**config.mk**
```make
export PLATFORM = ihp-sg13g2
export DESIGN_NAME = fetch_stage_flat
export DESIGN_NICKNAME = d
export VERILOG_FILES = /design/src/rtl/fetch_stage_pkg.sv /design/src/rtl/fetch_stage_if.sv /design/src/rtl/if_id_reg.sv /design/src/rtl/fetch_stage.sv /design/src/flat_wrapper.sv
export SDC_FILE = /design/constraint.sdc
export NUM_CORES = 1
export LEC_CHECK = 0
export BUFFER_PORTS_ARGS = -buffer_cell sg13g2_buf_4
export CAP_MARGIN = 20
export CORE_AREA = 17 17 168 171
export CTS_CLUSTER_DIAMETER = 60
export DETAILED_ROUTE_END_ITERATION = 6
export DIE_AREA = 0 0 185 188
export PLACE_DENSITY = 0.81
export SYNTH_ARGS = -nofsm -noshare
export SYNTH_HDL_FRONTEND = slang
export SYNTH_SLANG_ARGS = --single-unit
```
**constraint.sdc**
```tcl
create_clock -name clk -period 1.68 [get_ports clk]
set_input_delay 0.336 -clock clk [delete_from_list [all_inputs] [get_ports clk]]
set_output_delay 0.336 -clock clk [all_outputs]
set_load 0.01 [all_outputs]
```
**src/rtl/fetch_stage_pkg.sv**
```systemverilog
// Shared fetch-stage definitions: reset PC default, NOP encoding and PC arithmetic.
package fetch_stage_pkg;

  localparam logic [31:0] DEFAULT_RESET_PC = 32'h0000_0000;
  localparam logic [31:0] NOP_INS          = 32'h0000_0000;
  localparam logic [31:0] INS_BYTES        = 32'd4;

  // Sequential PC; 32-bit wrap-around is intended (FFFF_FFFC + 4 = 0).
  function automatic logic [31:0] pc_plus4(input logic [31:0] pc);
    return pc + INS_BYTES;
  endfunction

endpackage

```
**src/rtl/fetch_stage_if.sv**
```systemverilog
// Instruction-memory request/response bus between the fetch stage (master) and memory (slave).
interface fetch_stage_if;

  logic        imem_req;
  logic [31:0] imem_addr;
  logic        imem_ack;
  logic [31:0] imem_rdata;

  modport master (
    output imem_req,
    output imem_addr,
    input  imem_ack,
    input  imem_rdata
  );

  modport slave (
    input  imem_req,
    input  imem_addr,
    output imem_ack,
    output imem_rdata
  );

endinterface

```
**src/rtl/if_id_reg.sv**
```systemverilog
// IF/ID pipeline register: bubble beats load; otherwise the contents hold.
module if_id_reg
  import fetch_stage_pkg::*;
(
  input  logic        clk,
  input  logic        rst_n,
  input  logic        load,
  input  logic        bubble,
  input  logic [31:0] ins,
  input  logic [31:0] pc4,
  output logic [31:0] id_ins,
  output logic [31:0] id_pc4,
  output logic        id_valid
);

  // A bubble leaves id_pc4 untouched so downstream still sees the last real PC+4.
  always_ff @(posedge clk or negedge rst_n) begin
    if (!rst_n) begin
      id_ins   <= 32'h0000_0000;
      id_pc4   <= 32'h0000_0000;
      id_valid <= 1'b0;
    end else if (bubble) begin
      id_ins   <= NOP_INS;
      id_valid <= 1'b0;
    end else if (load) begin
      id_ins   <= ins;
      id_pc4   <= pc4;
      id_valid <= 1'b1;
    end
  end

endmodule

```
**src/rtl/fetch_stage.sv**
```systemverilog
// Instruction fetch stage: PC, request FSM (FETCH/HOLD/DRAIN), one-word hold buffer and IF/ID register.
module fetch_stage
  import fetch_stage_pkg::*;
#(
  parameter logic [31:0] RESET_PC = DEFAULT_RESET_PC
) (
  input  logic                 clk,
  input  logic                 rst_n,
  input  logic                 PcWrite,
  input  logic                 IF_IDWrite,
  input  logic                 Stall,
  input  logic                 redirect_valid,
  input  logic [31:0]          redirect_pc,
  fetch_stage_if.master        imem,
  output logic [31:0]          IF_ID_ins,
  output logic [31:0]          IF_ID_pc4,
  output logic                 IF_ID_valid,
  output logic                 fetch_busy
);

  typedef enum logic [1:0] {
    ST_FETCH = 2'd0,
    ST_HOLD  = 2'd1,
    ST_DRAIN = 2'd2
  } state_e;

  state_e      state_r;
  state_e      state_nx_s;
  logic [31:0] pc_r;
  logic [31:0] pc_nx_s;
  logic [31:0] hold_buf_r;
  logic [31:0] hold_buf_nx_s;

  logic        consume_s;
  logic        avail_s;
  logic [31:0] avail_ins_s;
  logic        ifid_load_s;
  logic        ifid_bubble_s;

  assign consume_s = PcWrite & IF_IDWrite & ~Stall;

  // State, PC and hold-buffer registers.
  always_ff @(posedge clk or negedge rst_n) begin
    if (!rst_n) begin
      state_r    <= ST_FETCH;
      pc_r       <= RESET_PC;
      hold_buf_r <= 32'h0000_0000;
    end else begin
      state_r    <= state_nx_s;
      pc_r       <= pc_nx_s;
      hold_buf_r <= hold_buf_nx_s;
    end
  end

  // Next-state logic; a redirect overrides everything in every state.
  always_comb begin
    state_nx_s    = state_r;
    pc_nx_s       = pc_r;
    hold_buf_nx_s = hold_buf_r;
    avail_s       = 1'b0;
    avail_ins_s   = hold_buf_r;
    case (state_r)
      ST_FETCH: begin
        if (redirect_valid) begin
          pc_nx_s       = redirect_pc;
          hold_buf_nx_s = 32'h0000_0000;
          // An ack this cycle closes the old request; otherwise its response must be drained.
          state_nx_s    = imem.imem_ack ? ST_FETCH : ST_DRAIN;
        end else if (imem.imem_ack) begin
          avail_s     = 1'b1;
          avail_ins_s = imem.imem_rdata;
          if (consume_s) begin
            pc_nx_s    = pc_plus4(pc_r);
            state_nx_s = ST_FETCH;
          end else begin
            hold_buf_nx_s = imem.imem_rdata;
            state_nx_s    = ST_HOLD;
          end
        end else begin
          state_nx_s = ST_FETCH;
        end
      end
      ST_HOLD: begin
        if (redirect_valid) begin
          pc_nx_s       = redirect_pc;
          hold_buf_nx_s = 32'h0000_0000;
          state_nx_s    = ST_FETCH;
        end else begin
          avail_s     = 1'b1;
          avail_ins_s = hold_buf_r;
          if (consume_s) begin
            pc_nx_s    = pc_plus4(pc_r);
            state_nx_s = ST_FETCH;
          end else begin
            state_nx_s = ST_HOLD;
          end
        end
      end
      ST_DRAIN: begin
        if (redirect_valid) begin
          pc_nx_s       = redirect_pc;
          hold_buf_nx_s = 32'h0000_0000;
          state_nx_s    = ST_DRAIN;
        end else if (imem.imem_ack) begin
          state_nx_s = ST_FETCH;
        end else begin
          state_nx_s = ST_DRAIN;
        end
      end
      default: begin
        state_nx_s = ST_FETCH;
      end
    endcase
  end

  // IF/ID control: bubble on redirect or hazard stall, hold when IF/ID write is blocked.
  always_comb begin
    ifid_load_s   = 1'b0;
    ifid_bubble_s = 1'b0;
    if (redirect_valid || (Stall && PcWrite)) begin
      ifid_bubble_s = 1'b1;
    end else if (!IF_IDWrite) begin
      ifid_load_s = 1'b0;
    end else if (consume_s && avail_s) begin
      ifid_load_s = 1'b1;
    end else if (consume_s) begin
      ifid_bubble_s = 1'b1;
    end else begin
      ifid_load_s = 1'b0;
    end
  end

  if_id_reg u_if_id_reg (
    .clk      (clk),
    .rst_n    (rst_n),
    .load     (ifid_load_s),
    .bubble   (ifid_bubble_s),
    .ins      (avail_ins_s),
    .pc4      (pc_plus4(pc_r)),
    .id_ins   (IF_ID_ins),
    .id_pc4   (IF_ID_pc4),
    .id_valid (IF_ID_valid)
  );

  assign imem.imem_req  = (state_r == ST_FETCH);
  assign imem.imem_addr = pc_r;
  assign fetch_busy     = ((state_r == ST_FETCH) || (state_r == ST_DRAIN)) && !imem.imem_ack;

endmodule

```
**src/flat_wrapper.sv**
```systemverilog
// flat-port wrapper written by rule: the top's interface ports become plain ports
module fetch_stage_flat import fetch_stage_pkg::*;
#(
  parameter logic [31:0] RESET_PC = DEFAULT_RESET_PC
)
  (clk, rst_n, PcWrite, IF_IDWrite, Stall, redirect_valid, redirect_pc, IF_ID_ins, IF_ID_pc4, IF_ID_valid, fetch_busy, imem_imem_req, imem_imem_addr, imem_imem_ack, imem_imem_rdata);
  fetch_stage_if imem_i ();
  input  logic clk;
  input  logic rst_n;
  input  logic PcWrite;
  input  logic IF_IDWrite;
  input  logic Stall;
  input  logic redirect_valid;
  input  logic [31:0] redirect_pc;
  output logic [31:0] IF_ID_ins;
  output logic [31:0] IF_ID_pc4;
  output logic IF_ID_valid;
  output logic fetch_busy;
  output wire logic [$bits(imem_i.imem_req)-1:0] imem_imem_req;
  output wire logic [$bits(imem_i.imem_addr)-1:0] imem_imem_addr;
  input wire logic [$bits(imem_i.imem_ack)-1:0] imem_imem_ack;
  input wire logic [$bits(imem_i.imem_rdata)-1:0] imem_imem_rdata;
  assign imem_imem_req = imem_i.imem_req;
  assign imem_imem_addr = imem_i.imem_addr;
  assign imem_i.imem_ack = imem_imem_ack;
  assign imem_i.imem_rdata = imem_imem_rdata;
  fetch_stage #(.RESET_PC(RESET_PC)) u_core (.clk(clk), .rst_n(rst_n), .PcWrite(PcWrite), .IF_IDWrite(IF_IDWrite), .Stall(Stall), .redirect_valid(redirect_valid), .redirect_pc(redirect_pc), .imem(imem_i), .IF_ID_ins(IF_ID_ins), .IF_ID_pc4(IF_ID_pc4), .IF_ID_valid(IF_ID_valid), .fetch_busy(fetch_busy));
endmodule
```
Word level (Yosys, flattened, before mapping)
Index checks and enable logic that the tools add are counted.
- $add $sub $neg: 1
- multipliers: 0
- div/mod/pow operators: 0
- magnitude comparators: 0
- eq/ne operators: 6
- shift-type cells: 0
- muxes and demuxes: 36
- bitwise logic cells: 4
- reductions and logical operators: 14
- operator list (operator ; count):
    two-way mux 32 bit ; 14
    case mux 32 bit (3 select lines) ; 1
    case mux 32 bit (2 select lines) ; 1
    adder 32 x 3 -> 32 bit, second input constant ; 1
    two-way mux 1 bit ; 15
    two-way mux 2 bit ; 3
    case mux 2 bit (3 select lines) ; 1
    AND reduction 4 bit ; 1
    nonzero test 2 bit ; 2
    logical AND 1 bit ; 3
    inequality test 3 x 2 -> 1 bit, second input constant ; 1
    inequality test 3 bit, second input constant ; 1
    AND reduction 3 bit ; 1
    nonzero test 3 bit ; 1
    bitwise AND 1 bit ; 2
    equality test 2 x 1 -> 1 bit, second input constant ; 1
    equality test 2 bit, second input constant ; 1
    zero test 2 bit ; 1
    logical OR 1 bit ; 2
    inequality test 2 x 1 -> 1 bit, second input constant ; 1
    inequality test 2 bit, second input constant ; 1
    NOT 1 bit ; 2
    case mux 1 bit (2 select lines) ; 1
    AND reduction 2 bit ; 1
    other kinds (2) ; 2
- bits in registers: 131
- bits in latches: 0
- RAM bits: 0
- memory bits (read-only): 0
- output and inout port bits: 99
- logic and storage cells: 67
- memories: 0

Logic depth before layout (Yosys ltp)
Gate-level depths: netlist of the first run.
- depth in word-level cells: 9
- depth in mapped cells: 9
- depth with buffers taken out: 5

By module
A second synthesis of the first run with hierarchy kept.
- cells, all modules: 725
- area, all modules: 12640.5 um2
- modules (own cells, without submodules) (module ; times used ; cells each ; area an instance (um2)):
    fetch_stage ; 1 ; 514 ; 7768.8
    if_id_reg ; 1 ; 211 ; 4871.7

Worst setup path before layout of the first run
OpenSTA, ideal clock, no wires.
- kind: register -> register
- from: register u_core.pc_r[2], in the netlist u_core.imem.imem_addr[2]
- to: register u_core.pc_r[23], in the netlist u_core.imem.imem_addr[23]
- arrival time: 1.221 ns
- data required time: 1.551 ns
- setup slack: 0.330 ns
- stages on the path, launching flop included: 9
- buffers on the path: 3
- clock period less this slack: 1.350 ns
- cell sequence: dfrbpq_1 buf_8 and4_1 buf_2 nand4_1 buf_2 nor4_1 mux2_1 nor3_1
- cells in the longest elaborated chain, start to end: 5
- ends and longest elaborated chain (item ; line ; source):
    from (decl) ; fetch_stage.sv:29 ; logic [31:0] pc_r;
    from (signal assigned) ; fetch_stage.sv:50 ; pc_r <= pc_nx_s;
    adder 32 x 3 -> 32 bit * ; fetch_stage_pkg.sv:10 ; return pc + INS_BYTES;
    two-way mux 32 bit * ; fetch_stage.sv:72, fetch_stage.sv:91 ;
    two-way mux 32 bit ; fetch_stage.sv:69 ; end else if (imem.imem_ack) begin
    two-way mux 32 bit ; fetch_stage.sv:64 ; if (redirect_valid) begin
    case mux 32 bit (3 select lines) * ; fetch_stage.sv:62 ; case (state_r)
Mark *: on every way between the ends. The rest lies on a longest branch, timed or not. The select of a mux whose other input is x is not followed.
A chain may end at the register's enable or synchronous reset.

Worst setup path after layout of the first run
- from: register u_core.pc_r[7], in the netlist u_core.imem.imem_addr[7]
- to: register u_core.pc_r[24], in the netlist u_core.imem.imem_addr[24]
Same word-level chain as after synthesis.

==> flow_metrics.env, run 1 <==
export IMPL_transition_time_at_the_pin_with_the_least_slew_margin_ns=0.4014
export IMPL_worstSetupStartpointType="flop"
export IMPL_power_switching_share_pct=20.64
export IMPL_worstSkewPairLatency_ns=0.36
export IMPL_number_of_drc_markers_in_iteration_0=416
export IMPL_detail_route_antenna_nets=0
export IMPL_register_area_um2=6418
export IMPL_synth_cells_most_frequent="sg13g2_dfrbpq_1 (131), sg13g2_o21ai_1 (102), sg13g2_nand2_1 (88), sg13g2_inv_1 (58), sg13g2_nor2_1 (51)"
export IMPL_remaining_drc_errors=0
export IMPL_tapCellCount=0
export IMPL_die_x_um=185
export IMPL_hold_worst_slack_ns=0.1544
export IMPL_cts_hold_buffers_added=0
export IMPL_final_setup_worst_slack_ns=0.1787
export IMPL_gpl_final_weighted_congestion=0.5258
export IMPL_tritoncts_clock_tree="built"
export IMPL_power_per_cell_area_nw_per_um2=646.4
export IMPL_relSlewSlack_pct=83.99
export IMPL_synth_ff_type="sg13g2_dfrbpq_1"
export IMPL_period_share_pct=89.37
export IMPL_synth_seq_area_share_pct=52.36
export IMPL_clockPowerShare_pct=37.0
export IMPL_cp_max_fanout=7
export IMPL_ctsLongestPathBuffers=3
export IMPL_vias=6236
export IMPL_floorplan_io_pins=170
export IMPL_initial_antenna_violation_count=0
export IMPL_synth_cell_type_count=33
export IMPL_total_global_route_track_usage_pct=10.45
export IMPL_post_cts_resize_count=0
export IMPL_max_freq_mhz=666.1
export IMPL_fin_crit_ns=1.501
export IMPL_syn_nets=828
export IMPL_endpoint_kind="flop"
export IMPL_clockRootBuffer="sg13g2_buf_8"
export IMPL_power_frac_comb_pct=15.2
export IMPL_wl_per_cell_um=26.52
export IMPL_critical_path_required_ns=1.91
export IMPL_hp_class="input port to flop"
export IMPL_clkTransAtPathRegs_ns=0.03
export IMPL_n_antenna_cell=0
export IMPL_cts_sink_count=131
export IMPL_synth_compound_area_share_pct=16.74
export IMPL_dieHeight_um=188
export IMPL_fillCellCount=1023
export IMPL_post_route_cells_drive_above_1_share_pct=23.62
export IMPL_routed_wl_um=27290
export IMPL_globalRoute_totalOverflow=0
export IMPL_synthToLayoutAreaGrowth_pct=35.12
export IMPL_leak_nw=530.4
export IMPL_yosys_area_share_xor_xnor_pct=3.434
export IMPL_finalClockSkew_ns=0.006745
export IMPL_setup_tns_ns=0
export IMPL_drv_max_cap_violation_count=0
export IMPL_yosys_area_top_type="sg13g2_dfrbpq_1"
export IMPL_timing_critical_path_slowest_stage_cell="sg13g2_nor4_1"
export IMPL_postSynthCellCount=757
export IMPL_grt_pass1_wl_um=42630
export IMPL_cts_made_buffers=49
export IMPL_fin_nets=1099
export IMPL_finalNonFillerCells=1029
export IMPL_post_cts_setup_buffers=0
export IMPL_place_inst=977
export IMPL_synth_top_area_share_pct=52.36
export IMPL_critPathMaxStageDelay_ns=0.33
export IMPL_multiInputGateArea_um2=4901
export IMPL_timing_worst_setup_path_type="flop to flop"
export IMPL_failed_checks="max-fanout violations"
export IMPL_dp_worst_setup_slack_ns=0.05429
export IMPL_overall_die_area_um2=34780
export IMPL_max_fanout_violation_count=1
export IMPL_yosys_warnings=1
export IMPL_grt_max_degree=17
export IMPL_power_total_w=0.01071
export IMPL_largest_family_of_logic_cells_by_synthesized_area="simple AND/OR/NAND/NOR gates"
export IMPL_drtPass1Iterations=4
export IMPL_path_cells="and4_1 -> nand4_1 -> buf_2 -> nor4_1 -> a21o_1 -> a22oi_1"
export IMPL_yosys_cell_count_top_type="sg13g2_dfrbpq_1"
export IMPL_start_util_pct=53.79
export IMPL_grt_setup_unrepaired="false"
export IMPL_power_switching_w=0.002210
export IMPL_timing_critical_path_max_delay_family="simple AND/OR/NAND/NOR gates"
export IMPL_hold_viol_final=0
export IMPL_clock_tree_htree_level_count=5
export IMPL_synthesized_area_per_cell_um2=16.19
export IMPL_vdd_ir_drop_max_uv=25330
export IMPL_synthSimpleGateAreaFrac_pct=19.07
export IMPL_seq_power_share_pct=47.8
export IMPL_grt_pass1_vias=6293
export IMPL_top_cells_by_area_in_the_synthesized_netlist="sg13g2_dfrbpq_1 (52%), sg13g2_o21ai_1 (7.5%), sg13g2_nand2_1 (5.2%)"
export IMPL_detailedPlacementHpwl_um=21150
export IMPL_internal_power_w=0.008497
export IMPL_drv_slew=0
export IMPL_synth_seq_cells=131
export IMPL_core_area_um2=22790
export IMPL_setup_viol=0
export IMPL_worstPathArrival_ns=1.73
export IMPL_route_detailed_vias_per_inst=6.060
export IMPL_crit_buf_inv=1
export IMPL_run_status="complete, but fails checks"
export IMPL_placement_row_count=40
export IMPL_syn_area_um2=12260
export IMPL_buffer_ports_inserted=169
export IMPL_synthMuxAreaShare_pct=0.7401
-- placed cells by master, fill, tap and decap left out, types with 6 or more instances in the layout --
master	count
sg13g2_nor3_1	6
sg13g2_a21oi_1	40
sg13g2_inv_1	61
sg13g2_a21o_1	41
sg13g2_nand3_1	18
sg13g2_nand2_1	88
sg13g2_o21ai_1	102
sg13g2_a22oi_1	17
sg13g2_nor2_1	51
sg13g2_buf_4	172
sg13g2_buf_2	7
sg13g2_nand3b_1	6
sg13g2_xnor2_1	24
sg13g2_buf_1	104
sg13g2_buf_8	37
sg13g2_and2_1	42
sg13g2_nor4_1	7
sg13g2_buf_16	16
sg13g2_dfrbpq_1	131
sg13g2_nand4_1	13
-- final cells by class --
type / instances / share of cell area, %
repair buffers: 287 / 20.58
multi-input cells: 501 / 29.59
inverters: 58 / 1.906
clock buffers: 49 / 9.081
flip-flops and latches: 131 / 38.74
clock inverters: 3 / 0.09859
-- metrics by stage --
stage          area (um2)  util [%]
6_report            16560     72.68
5_1_grt             16560     72.68
4_1_cts             16560     72.68
3_5_place_dp        15040     66.01
3_3_place_gp        15040     65.98
2_1_floorplan       12260         -
-- logic make-up (layout without fill, tap and decap cells) --
logic type | count (synthesis) | in the layout
multiplexers | 5 | 5
AO/OA/AOI/OAI | 204 | 204
AND/OR/NAND/NOR | 263 | 263
flip-flops | 131 | 131
XOR/XNOR | 29 | 29
buffers and inverters | 125 | 397
-- sequential cells by signal (all words and copies together) (netlist names) --
name / count
u_core.hold_buf_r: 32
u_core.imem.imem_addr: 32
u_core.state_r: 2
u_core.u_if_id_reg.id_ins: 32
u_core.u_if_id_reg.id_pc4: 32
u_core.u_if_id_reg.id_valid: 1
-- worst register-to-register path, stage delays in order (launching register included) --
cell             delay, ns
sg13g2_dfrbpq_1       0.26
sg13g2_and4_1         0.23
sg13g2_nand4_1        0.14
sg13g2_buf_2          0.16
sg13g2_nor4_1         0.33
sg13g2_a21o_1         0.20
sg13g2_a22oi_1        0.05
-- power groups by stage --
stage	combinational (W)	clock [W]	sequential, W
2_1_floorplan	0.000725	0	0.00514
3_5_place_dp	0.00163	0	0.00514
6_report	0.00163	0.00396	0.00512
4_1_cts	0.00164	0.00399	0.00512
3_3_place_gp	0.00160	0	0.00513
5_1_grt	0.00178	0.00414	0.00516
-- worst paths after layout --
kind,to,slack [ns],start,cells past startpoint
max,u_core.imem.imem_addr[24],0.18,u_core.imem.imem_addr[7],6
max in group asynchronous,u_core.hold_buf_r[9],0.95,rst_n,3
min reg2reg,u_core.hold_buf_r[3],0.28,u_core.hold_buf_r[3],2
min,u_core.imem.imem_addr[28],0.15,redirect_pc[28],3
max reg2reg,u_core.imem.imem_addr[24],0.18,u_core.imem.imem_addr[7],6
min in group asynchronous,u_core.u_if_id_reg.id_pc4[3],0.21,rst_n,1
-- metal layers --
| layer | vias to the layer above | global-route usage (%) | wire length, um |
|---|---|---|---|
| Metal5 | - | 0 | 45 |
| Metal4 | 5 | 0.1002 | 601 |
| Metal3 | 129 | 16.63 | 12350 |
| Metal2 | 2912 | 25.93 | 14290 |
| Metal1 | 3190 | - | - |
No activity file was read; power rests on OpenSTA's default activity.
==> run 2, diff against run 1 <==
--- a/config.mk
+++ b/config.mk
@@ -7,11 +7,11 @@
 export LEC_CHECK = 0
 export BUFFER_PORTS_ARGS = -buffer_cell sg13g2_buf_4
 export CAP_MARGIN = 20
-export CORE_AREA = 17 17 168 171
+export CORE_AREA = 17 17 175 178
 export CTS_CLUSTER_DIAMETER = 60
 export DETAILED_ROUTE_END_ITERATION = 6
-export DIE_AREA = 0 0 185 188
-export PLACE_DENSITY = 0.81
+export DIE_AREA = 0 0 192 195
+export PLACE_DENSITY = 0.78
 export SYNTH_ARGS = -nofsm -noshare
 export SYNTH_HDL_FRONTEND = slang
 export SYNTH_SLANG_ARGS = --single-unit
==> constraint.sdc (replaced) <==
create_clock -name clk -period 1.3 [get_ports clk]
set_input_delay 0.26 -clock clk [delete_from_list [all_inputs] [get_ports clk]]
set_output_delay 0.26 -clock clk [all_outputs]
set_load 0.01 [all_outputs]
==> run 2 against run 1 <==
  * The run still ends with max-fanout violations unresolved
  * Count of clock-buffer cells in the layout is the same
  * Critical path type unchanged
  * Via count grew 1.5%
  * Global-route usage shrank 0.50 points
  * Combinational power grew 46%
  * Total power grew 31%
  * Largest cell class unchanged
==> flow_metrics.env, run 2 (same netlist as run 1, synthesis figures left out) <==
export IMPL_dieHeight_um=195
export IMPL_power_per_cell_area_nw_per_um2=806.0
export IMPL_clkTransAtPathRegs_ns=0.02
export IMPL_number_of_drc_markers_in_iteration_0=407
export IMPL_timing_critical_path_slowest_stage_cell="sg13g2_and4_2"
export IMPL_timing_rr_end="u_core.u_if_id_reg.id_pc4[19]"
export IMPL_globalRoute_totalOverflow=0
export IMPL_relSlewSlack_pct=86.41
export IMPL_whs_endpoint="u_core.imem.imem_addr[28]"
export IMPL_wl_per_cell_um=26.17
export IMPL_max_freq_mhz=808.0
export IMPL_tritoncts_clock_tree="built"
export IMPL_floorplan_io_pins=170
export IMPL_detail_route_antenna_nets=0
export IMPL_tapCellCount=0
export IMPL_drtPass1Iterations=4
export IMPL_finalClockSkew_ns=0.005566
export IMPL_die_x_um=192
export IMPL_path_cells="and4_2 -> nand4_1 -> buf_4 -> buf_1 -> nor4_2 -> xnor2_1 -> a21oi_1"
export IMPL_timing_worst_setup_path_type="flop to flop"
export IMPL_clockRootBuffer="sg13g2_buf_8"
export IMPL_vdd_ir_drop_max_uv=36040
export IMPL_hold_viol_final=0
export IMPL_cts_made_buffers=49
export IMPL_vias=6330
export IMPL_critPathMaxStageDelay_ns=0.22
export IMPL_max_fanout_violation_count=1
export IMPL_drv_slew=0
export IMPL_cts_sink_count=131
export IMPL_synthToLayoutAreaGrowth_pct=42.04
export IMPL_start_util_pct=49.04
export IMPL_grt_setup_unrepaired="true"
export IMPL_leak_nw=639.4
export IMPL_drv_max_cap_violation_count=0
export IMPL_setup_viol=0
export IMPL_buffer_ports_inserted=169
export IMPL_route_detailed_vias_per_inst=5.916
export IMPL_timing_hold_worst_start="redirect_pc[28]"
export IMPL_core_area_um2=25000
export IMPL_routed_wl_um=28000
export IMPL_grt_pass1_wl_um=43610
export IMPL_worstPathArrival_ns=1.48
export IMPL_transition_time_at_the_pin_with_the_least_slew_margin_ns=0.3408
export IMPL_overall_die_area_um2=37440
export IMPL_metal2_length_um=14570
export IMPL_grt_max_degree=17
export IMPL_critical_path_required_ns=1.54
export IMPL_period_share_pct=95.20
export IMPL_detailedPlacementHpwl_um=21680
export IMPL_ff2ff_setup_slack_ns=0.06
export IMPL_fillCellCount=1125
export IMPL_worstSetupStartpointType="flop"
export IMPL_hp_class="input port to flop"
export IMPL_r2r_cells=7
export IMPL_initial_antenna_violation_count=0
export IMPL_fin_nets=1140
export IMPL_placement_row_count=42
export IMPL_metal3RoutedLength_um=12790
export IMPL_commonest_cells_after_routing_fill_and_taps_aside="sg13g2_buf_4 (176), sg13g2_dfrbpq_1 (130), sg13g2_o21ai_1 (102)"
export IMPL_fin_crit_ns=1.238
export IMPL_cp_max_fanout=6
export IMPL_n_antenna_cell=0
export IMPL_endpoint_kind="flop"
export IMPL_dp_worst_setup_slack_ns=-0.06765
export IMPL_commonest_non_fill_non_tap_cell_in_the_layout="sg13g2_buf_4"
export IMPL_critical_path_reg2reg_startpoint="u_core.imem.imem_addr[4]"
export IMPL_clock_tree_htree_level_count=5
export IMPL_route_top_layer_used="Metal4"
export IMPL_dr_wl_metal4_um=637
export IMPL_post_route_cells_drive_above_1_share_pct=28.04
export IMPL_total_global_route_track_usage_pct=9.953
export IMPL_ctsLongestPathBuffers=3
export IMPL_worstHoldPathCells=3
export IMPL_final_setup_worst_slack_ns=0.06238
export IMPL_run_status="complete, but fails checks"
export IMPL_remaining_drc_errors=0
export IMPL_failed_checks="max-fanout violations"
export IMPL_grt_pass1_vias=6544
export IMPL_worstSkewPairLatency_ns=0.37
export IMPL_gpl_final_weighted_congestion=0.5391
export IMPL_utilization_pct=69.66
-- run 2: changes by cell type in the layout (fill, tap and decap cells not counted), moves of 3 or more --
cell | previous run | this run
sg13g2_nor4_2 | 4 | 7
sg13g2_buf_4 | 172 | 176
sg13g2_nor3_2 | 4 | 7
sg13g2_buf_1 | 104 | 100
sg13g2_buf_2 | 7 | 25
sg13g2_buf_8 | 37 | 58
sg13g2_nor4_1 | 7 | 4
sg13g2_nor3_1 | 6 | 3
-- run 2: timing repair --
action                                  4_1_cts  5_1_grt
hold buffers                                  0        0
setup buffers                                 0        8
endpoints found under the setup margin        0       60
gates resized for setup                       0       21
-- run 2: worst max path at each step --
stage | start | endpoint | slack [ns] | cells past startpoint
2_1_floorplan | u_core.imem.imem_addr[14] | u_core.imem.imem_addr[21] | 0.01 | 8
3_3_place_gp | Stall | u_core.u_if_id_reg.id_ins[26] | -0.03 | 7
3_5_place_dp | Stall | u_core.u_if_id_reg.id_ins[28] | -0.07 | 7
4_1_cts | u_core.imem.imem_addr[5] | u_core.u_if_id_reg.id_pc4[19] | 0.02 | 6
5_1_grt | u_core.imem.imem_addr[4] | u_core.u_if_id_reg.id_pc4[19] | -0.02 | 7
6_report | u_core.imem.imem_addr[4] | u_core.u_if_id_reg.id_pc4[19] | 0.06 | 7
-- run 2: critical path, delay by kind of cell (launching register included) --
family | cells | cell delay [ns]
simple gates | 3 | 0.48
xor+xnor | 1 | 0.14
buf+inv | 2 | 0.20
compound gates | 1 | 0.09
flops | 1 | 0.19
-- run 2: stage by stage --
stage / hold WS [ns] / cell area [um2] / cells / power [W] / setup TNS (ns)
floorplan: 0.2626 / 12270 / 757 / 0.007578 / 0
detailed placement: 0.2763 / 15730 / 1010 / 0.008913 / -1.138
finish: 0.05801 / 17410 / 1070 / 0.01403 / 0
global route: 0.03199 / 17410 / 1070 / 0.01454 / -0.03516
global placement: 0.2708 / 15730 / 1010 / 0.008862 / -0.5269
CTS: 0.04422 / 17250 / 1062 / 0.01406 / 0
-- run 2: routing by layer --
metal	GRT usage, %	vias to the layer above
Metal1	-	3268
Metal2	24.29	2936
Metal3	16.21	126
Metal4	0.05804	0
Metal5	0	-
-- run 2: where the power goes --
group | total [W] | internal, W | switching [W]
sequential | 0.00652 | 0.00625 | 0.000272
clock | 0.00513 | 0.00365 | 0.00149
combinational | 0.00238 | 0.00122 | 0.00116
-- run 2: cell type report --
| cell class | instances | area [um2] | share of cell area, % |
|---|---|---|---|
| clock buffers | 49 | 1504 | 8.639 |
| multi-input cells | 501 | 4968 | 28.53 |
| inverters | 58 | 315.7 | 1.813 |
| repair buffers | 328 | 4188 | 24.05 |
| clock inverters | 3 | 16.33 | 0.09379 |
| flip-flops and latches | 131 | 6419 | 36.87 |
==> run 3, diff against run 2 <==
==> constraint.sdc (replaced) <==
create_clock -name clk -period 1.3 [get_ports clk]
set_input_delay 0.065 -clock clk [delete_from_list [all_inputs] [get_ports clk]]
set_output_delay 0.065 -clock clk [all_outputs]
set_load 0.01 [all_outputs]
==> run 3 against run 2 <==
  * The run ends with max-fanout violations, negative setup slack unresolved
  * Sequential share of layout area down 1.5 points
  * Non-clock buffer count up 57
  * Setup slack worse by 0.081 ns
  * Sequential power about the same
  * First-iteration DRC count down 4.9%
  * Critical path type unchanged
  * Critical endpoint is now u_core.imem.imem_addr[19]
==> flow_metrics.env, run 3 (same netlist as run 1, synthesis figures left out) <==
export IMPL_drtPass1Iterations=4
export IMPL_worstSetupStartpointType="flop"
export IMPL_synthToLayoutAreaGrowth_pct=48.00
export IMPL_route_detailed_vias_per_inst=5.839
export IMPL_failed_checks="max-fanout violations, negative setup slack"
export IMPL_placement_row_count=42
export IMPL_routed_wl_um=29460
export IMPL_utilization_pct=72.58
export IMPL_timing_hold_worst_start="redirect_valid"
export IMPL_dieHeight_um=195
export IMPL_hp_class="input port to flop"
export IMPL_detail_route_antenna_nets=0
export IMPL_max_fanout_violation_count=1
export IMPL_vias=6580
export IMPL_gpl_final_weighted_congestion=0.5374
export IMPL_hold_viol_final=0
export IMPL_tritoncts_clock_tree="built"
export IMPL_whs_endpoint="u_core.state_r[0]"
export IMPL_number_of_drc_markers_in_iteration_0=387
export IMPL_fin_crit_ns=1.319
export IMPL_initial_antenna_violation_count=0
export IMPL_timing_rr_end="u_core.imem.imem_addr[19]"
export IMPL_period_share_pct=101.4
export IMPL_critical_path_reg2reg_startpoint="u_core.imem.imem_addr[4]"
export IMPL_worstHoldPathCells=4
export IMPL_floorplan_io_pins=170
export IMPL_ff2ff_setup_slack_ns=-0.02
export IMPL_cp_max_fanout=3
export IMPL_grt_pass1_wl_um=45950
export IMPL_total_global_route_track_usage_pct=10.50
export IMPL_metal2_length_um=15910
export IMPL_final_setup_worst_slack_ns=-0.01875
export IMPL_worstSkewPairLatency_ns=0.37
export IMPL_critical_path_required_ns=1.53
export IMPL_metal3RoutedLength_um=12530
export IMPL_grt_setup_unrepaired="true"
export IMPL_globalRoute_totalOverflow=0
export IMPL_fin_nets=1197
export IMPL_grt_pass1_vias=6819
export IMPL_timing_worst_setup_path_type="flop to flop"
export IMPL_cts_sink_count=131
export IMPL_finalClockSkew_ns=0.01415
export IMPL_tapCellCount=0
export IMPL_clkTransAtPathRegs_ns=0.02
export IMPL_core_area_um2=25000
export IMPL_power_total_w=0.01409
export IMPL_endpoint_kind="flop"
export IMPL_max_freq_mhz=758.3
export IMPL_clock_tree_htree_level_count=5
export IMPL_setup_tns_ns=-0.02069
export IMPL_vdd_ir_drop_max_uv=13740
export IMPL_place_inst=995
export IMPL_clockRootBuffer="sg13g2_buf_8"
export IMPL_commonest_cells_after_routing_fill_and_taps_aside="sg13g2_buf_4 (174), sg13g2_dfrbpq_1 (128), sg13g2_buf_1 (105)"
export IMPL_n_antenna_cell=0
export IMPL_wl_per_cell_um=26.14
export IMPL_power_per_cell_area_nw_per_um2=776.7
export IMPL_die_x_um=192
export IMPL_commonest_non_fill_non_tap_cell_in_the_layout="sg13g2_buf_4"
export IMPL_buffer_ports_inserted=169
export IMPL_leak_nw=619.3
export IMPL_r2r_cells=8
export IMPL_relSlewSlack_pct=84.76
export IMPL_post_route_cells_drive_above_1_share_pct=25.82
export IMPL_setup_viol=3
export IMPL_run_status="complete, but fails checks"
export IMPL_finalNonFillerCells=1127
export IMPL_dr_wl_metal4_um=1015
export IMPL_worstPathArrival_ns=1.55
export IMPL_ctsLongestPathBuffers=3
export IMPL_drv_max_cap_violation_count=0
export IMPL_cts_made_buffers=49
export IMPL_drv_slew=0
export IMPL_detailedPlacementHpwl_um=21400
export IMPL_overall_die_area_um2=37440
export IMPL_grt_max_degree=17
export IMPL_remaining_drc_errors=0
export IMPL_transition_time_at_the_pin_with_the_least_slew_margin_ns=0.3821
export IMPL_start_util_pct=49.04
[run 3: changes by cell type in the layout (fill, tap and decap cells not counted), moves of 3 or more]
cell	change
sg13g2_buf_1	+5
sg13g2_buf_2	+3
sg13g2_buf_8	-13
sg13g2_dlygate4sd3_1	+66
[run 3: worst max-delay path, cell delays in order (launching register included)]
cell             delay, ns
sg13g2_dfrbpq_1       0.19
sg13g2_and4_1         0.20
sg13g2_nand4_1        0.16
sg13g2_buf_2          0.14
sg13g2_buf_8          0.08
sg13g2_nor3_2         0.13
sg13g2_buf_2          0.13
sg13g2_a21o_1         0.11
sg13g2_a22oi_1        0.06
[run 3: worst max-delay path by stage]
stage / slack (ns) / cells past startpoint / endpoint / startpoint
detailed placement: -0.04 / 7 / u_core.u_if_id_reg.id_pc4[27] / u_core.imem.imem_addr[9]
global placement: 0.02 / 9 / u_core.u_if_id_reg.id_pc4[26] / Stall
finish: -0.02 / 8 / u_core.imem.imem_addr[19] / u_core.imem.imem_addr[4]
global route: -0.06 / 8 / u_core.u_if_id_reg.id_pc4[20] / u_core.imem.imem_addr[5]
CTS: 0.001 / 8 / u_core.u_if_id_reg.id_pc4[19] / u_core.imem.imem_addr[3]
floorplan: 0.01 / 8 / u_core.imem.imem_addr[21] / u_core.imem.imem_addr[14]
[run 3: layout make-up]
class                      instances  area [um2]
clock inverter                     3       16.33
clock buffer                      49        1504
inverter                          58       315.7
timing repair buffer             385        4903
fill                            1012        6853
sequential                       131        6423
multi-input combinational        501        4981
[run 3: timing repair]
item | CTS | global route
endpoints found under the hold margin | 77 | 0
pin swaps | 1 | 18
hold buffers | 66 | 0
resized for setup | 4 | 21
setup buffers | 2 | 12
gates cloned | 0 | 0
endpoints found under the setup margin | 4 | 58
[run 3: layer usage]
| metal | GRT usage, % | vias up | part of all wire, % |
|---|---|---|---|
| Metal1 | - | 3394 | - |
| Metal2 | 26.59 | 2997 | 54 |
| Metal3 | 16.40 | 187 | 43 |
| Metal4 | 0 | 2 | 3.4 |
| Metal5 | 0 | - | 0.010 |
[run 3: through the flow]
step	area [um2]	setup WS, ns	hold slack, ns
floorplan	12270	0.01111	0.1606
global placement	15320	0.02495	0.2343
detailed placement	15320	-0.03586	0.2410
CTS	17960	0.001030	0.005623
global route	18140	-0.06315	0.03479
finish	18140	-0.01875	0.03567
[run 3: power breakdown]
group	switching, W	internal (W)
clock network	0.00147	0.00365
registers	0.000276	0.00626
logic	0.00117	0.00127
total	0.00292	0.0112
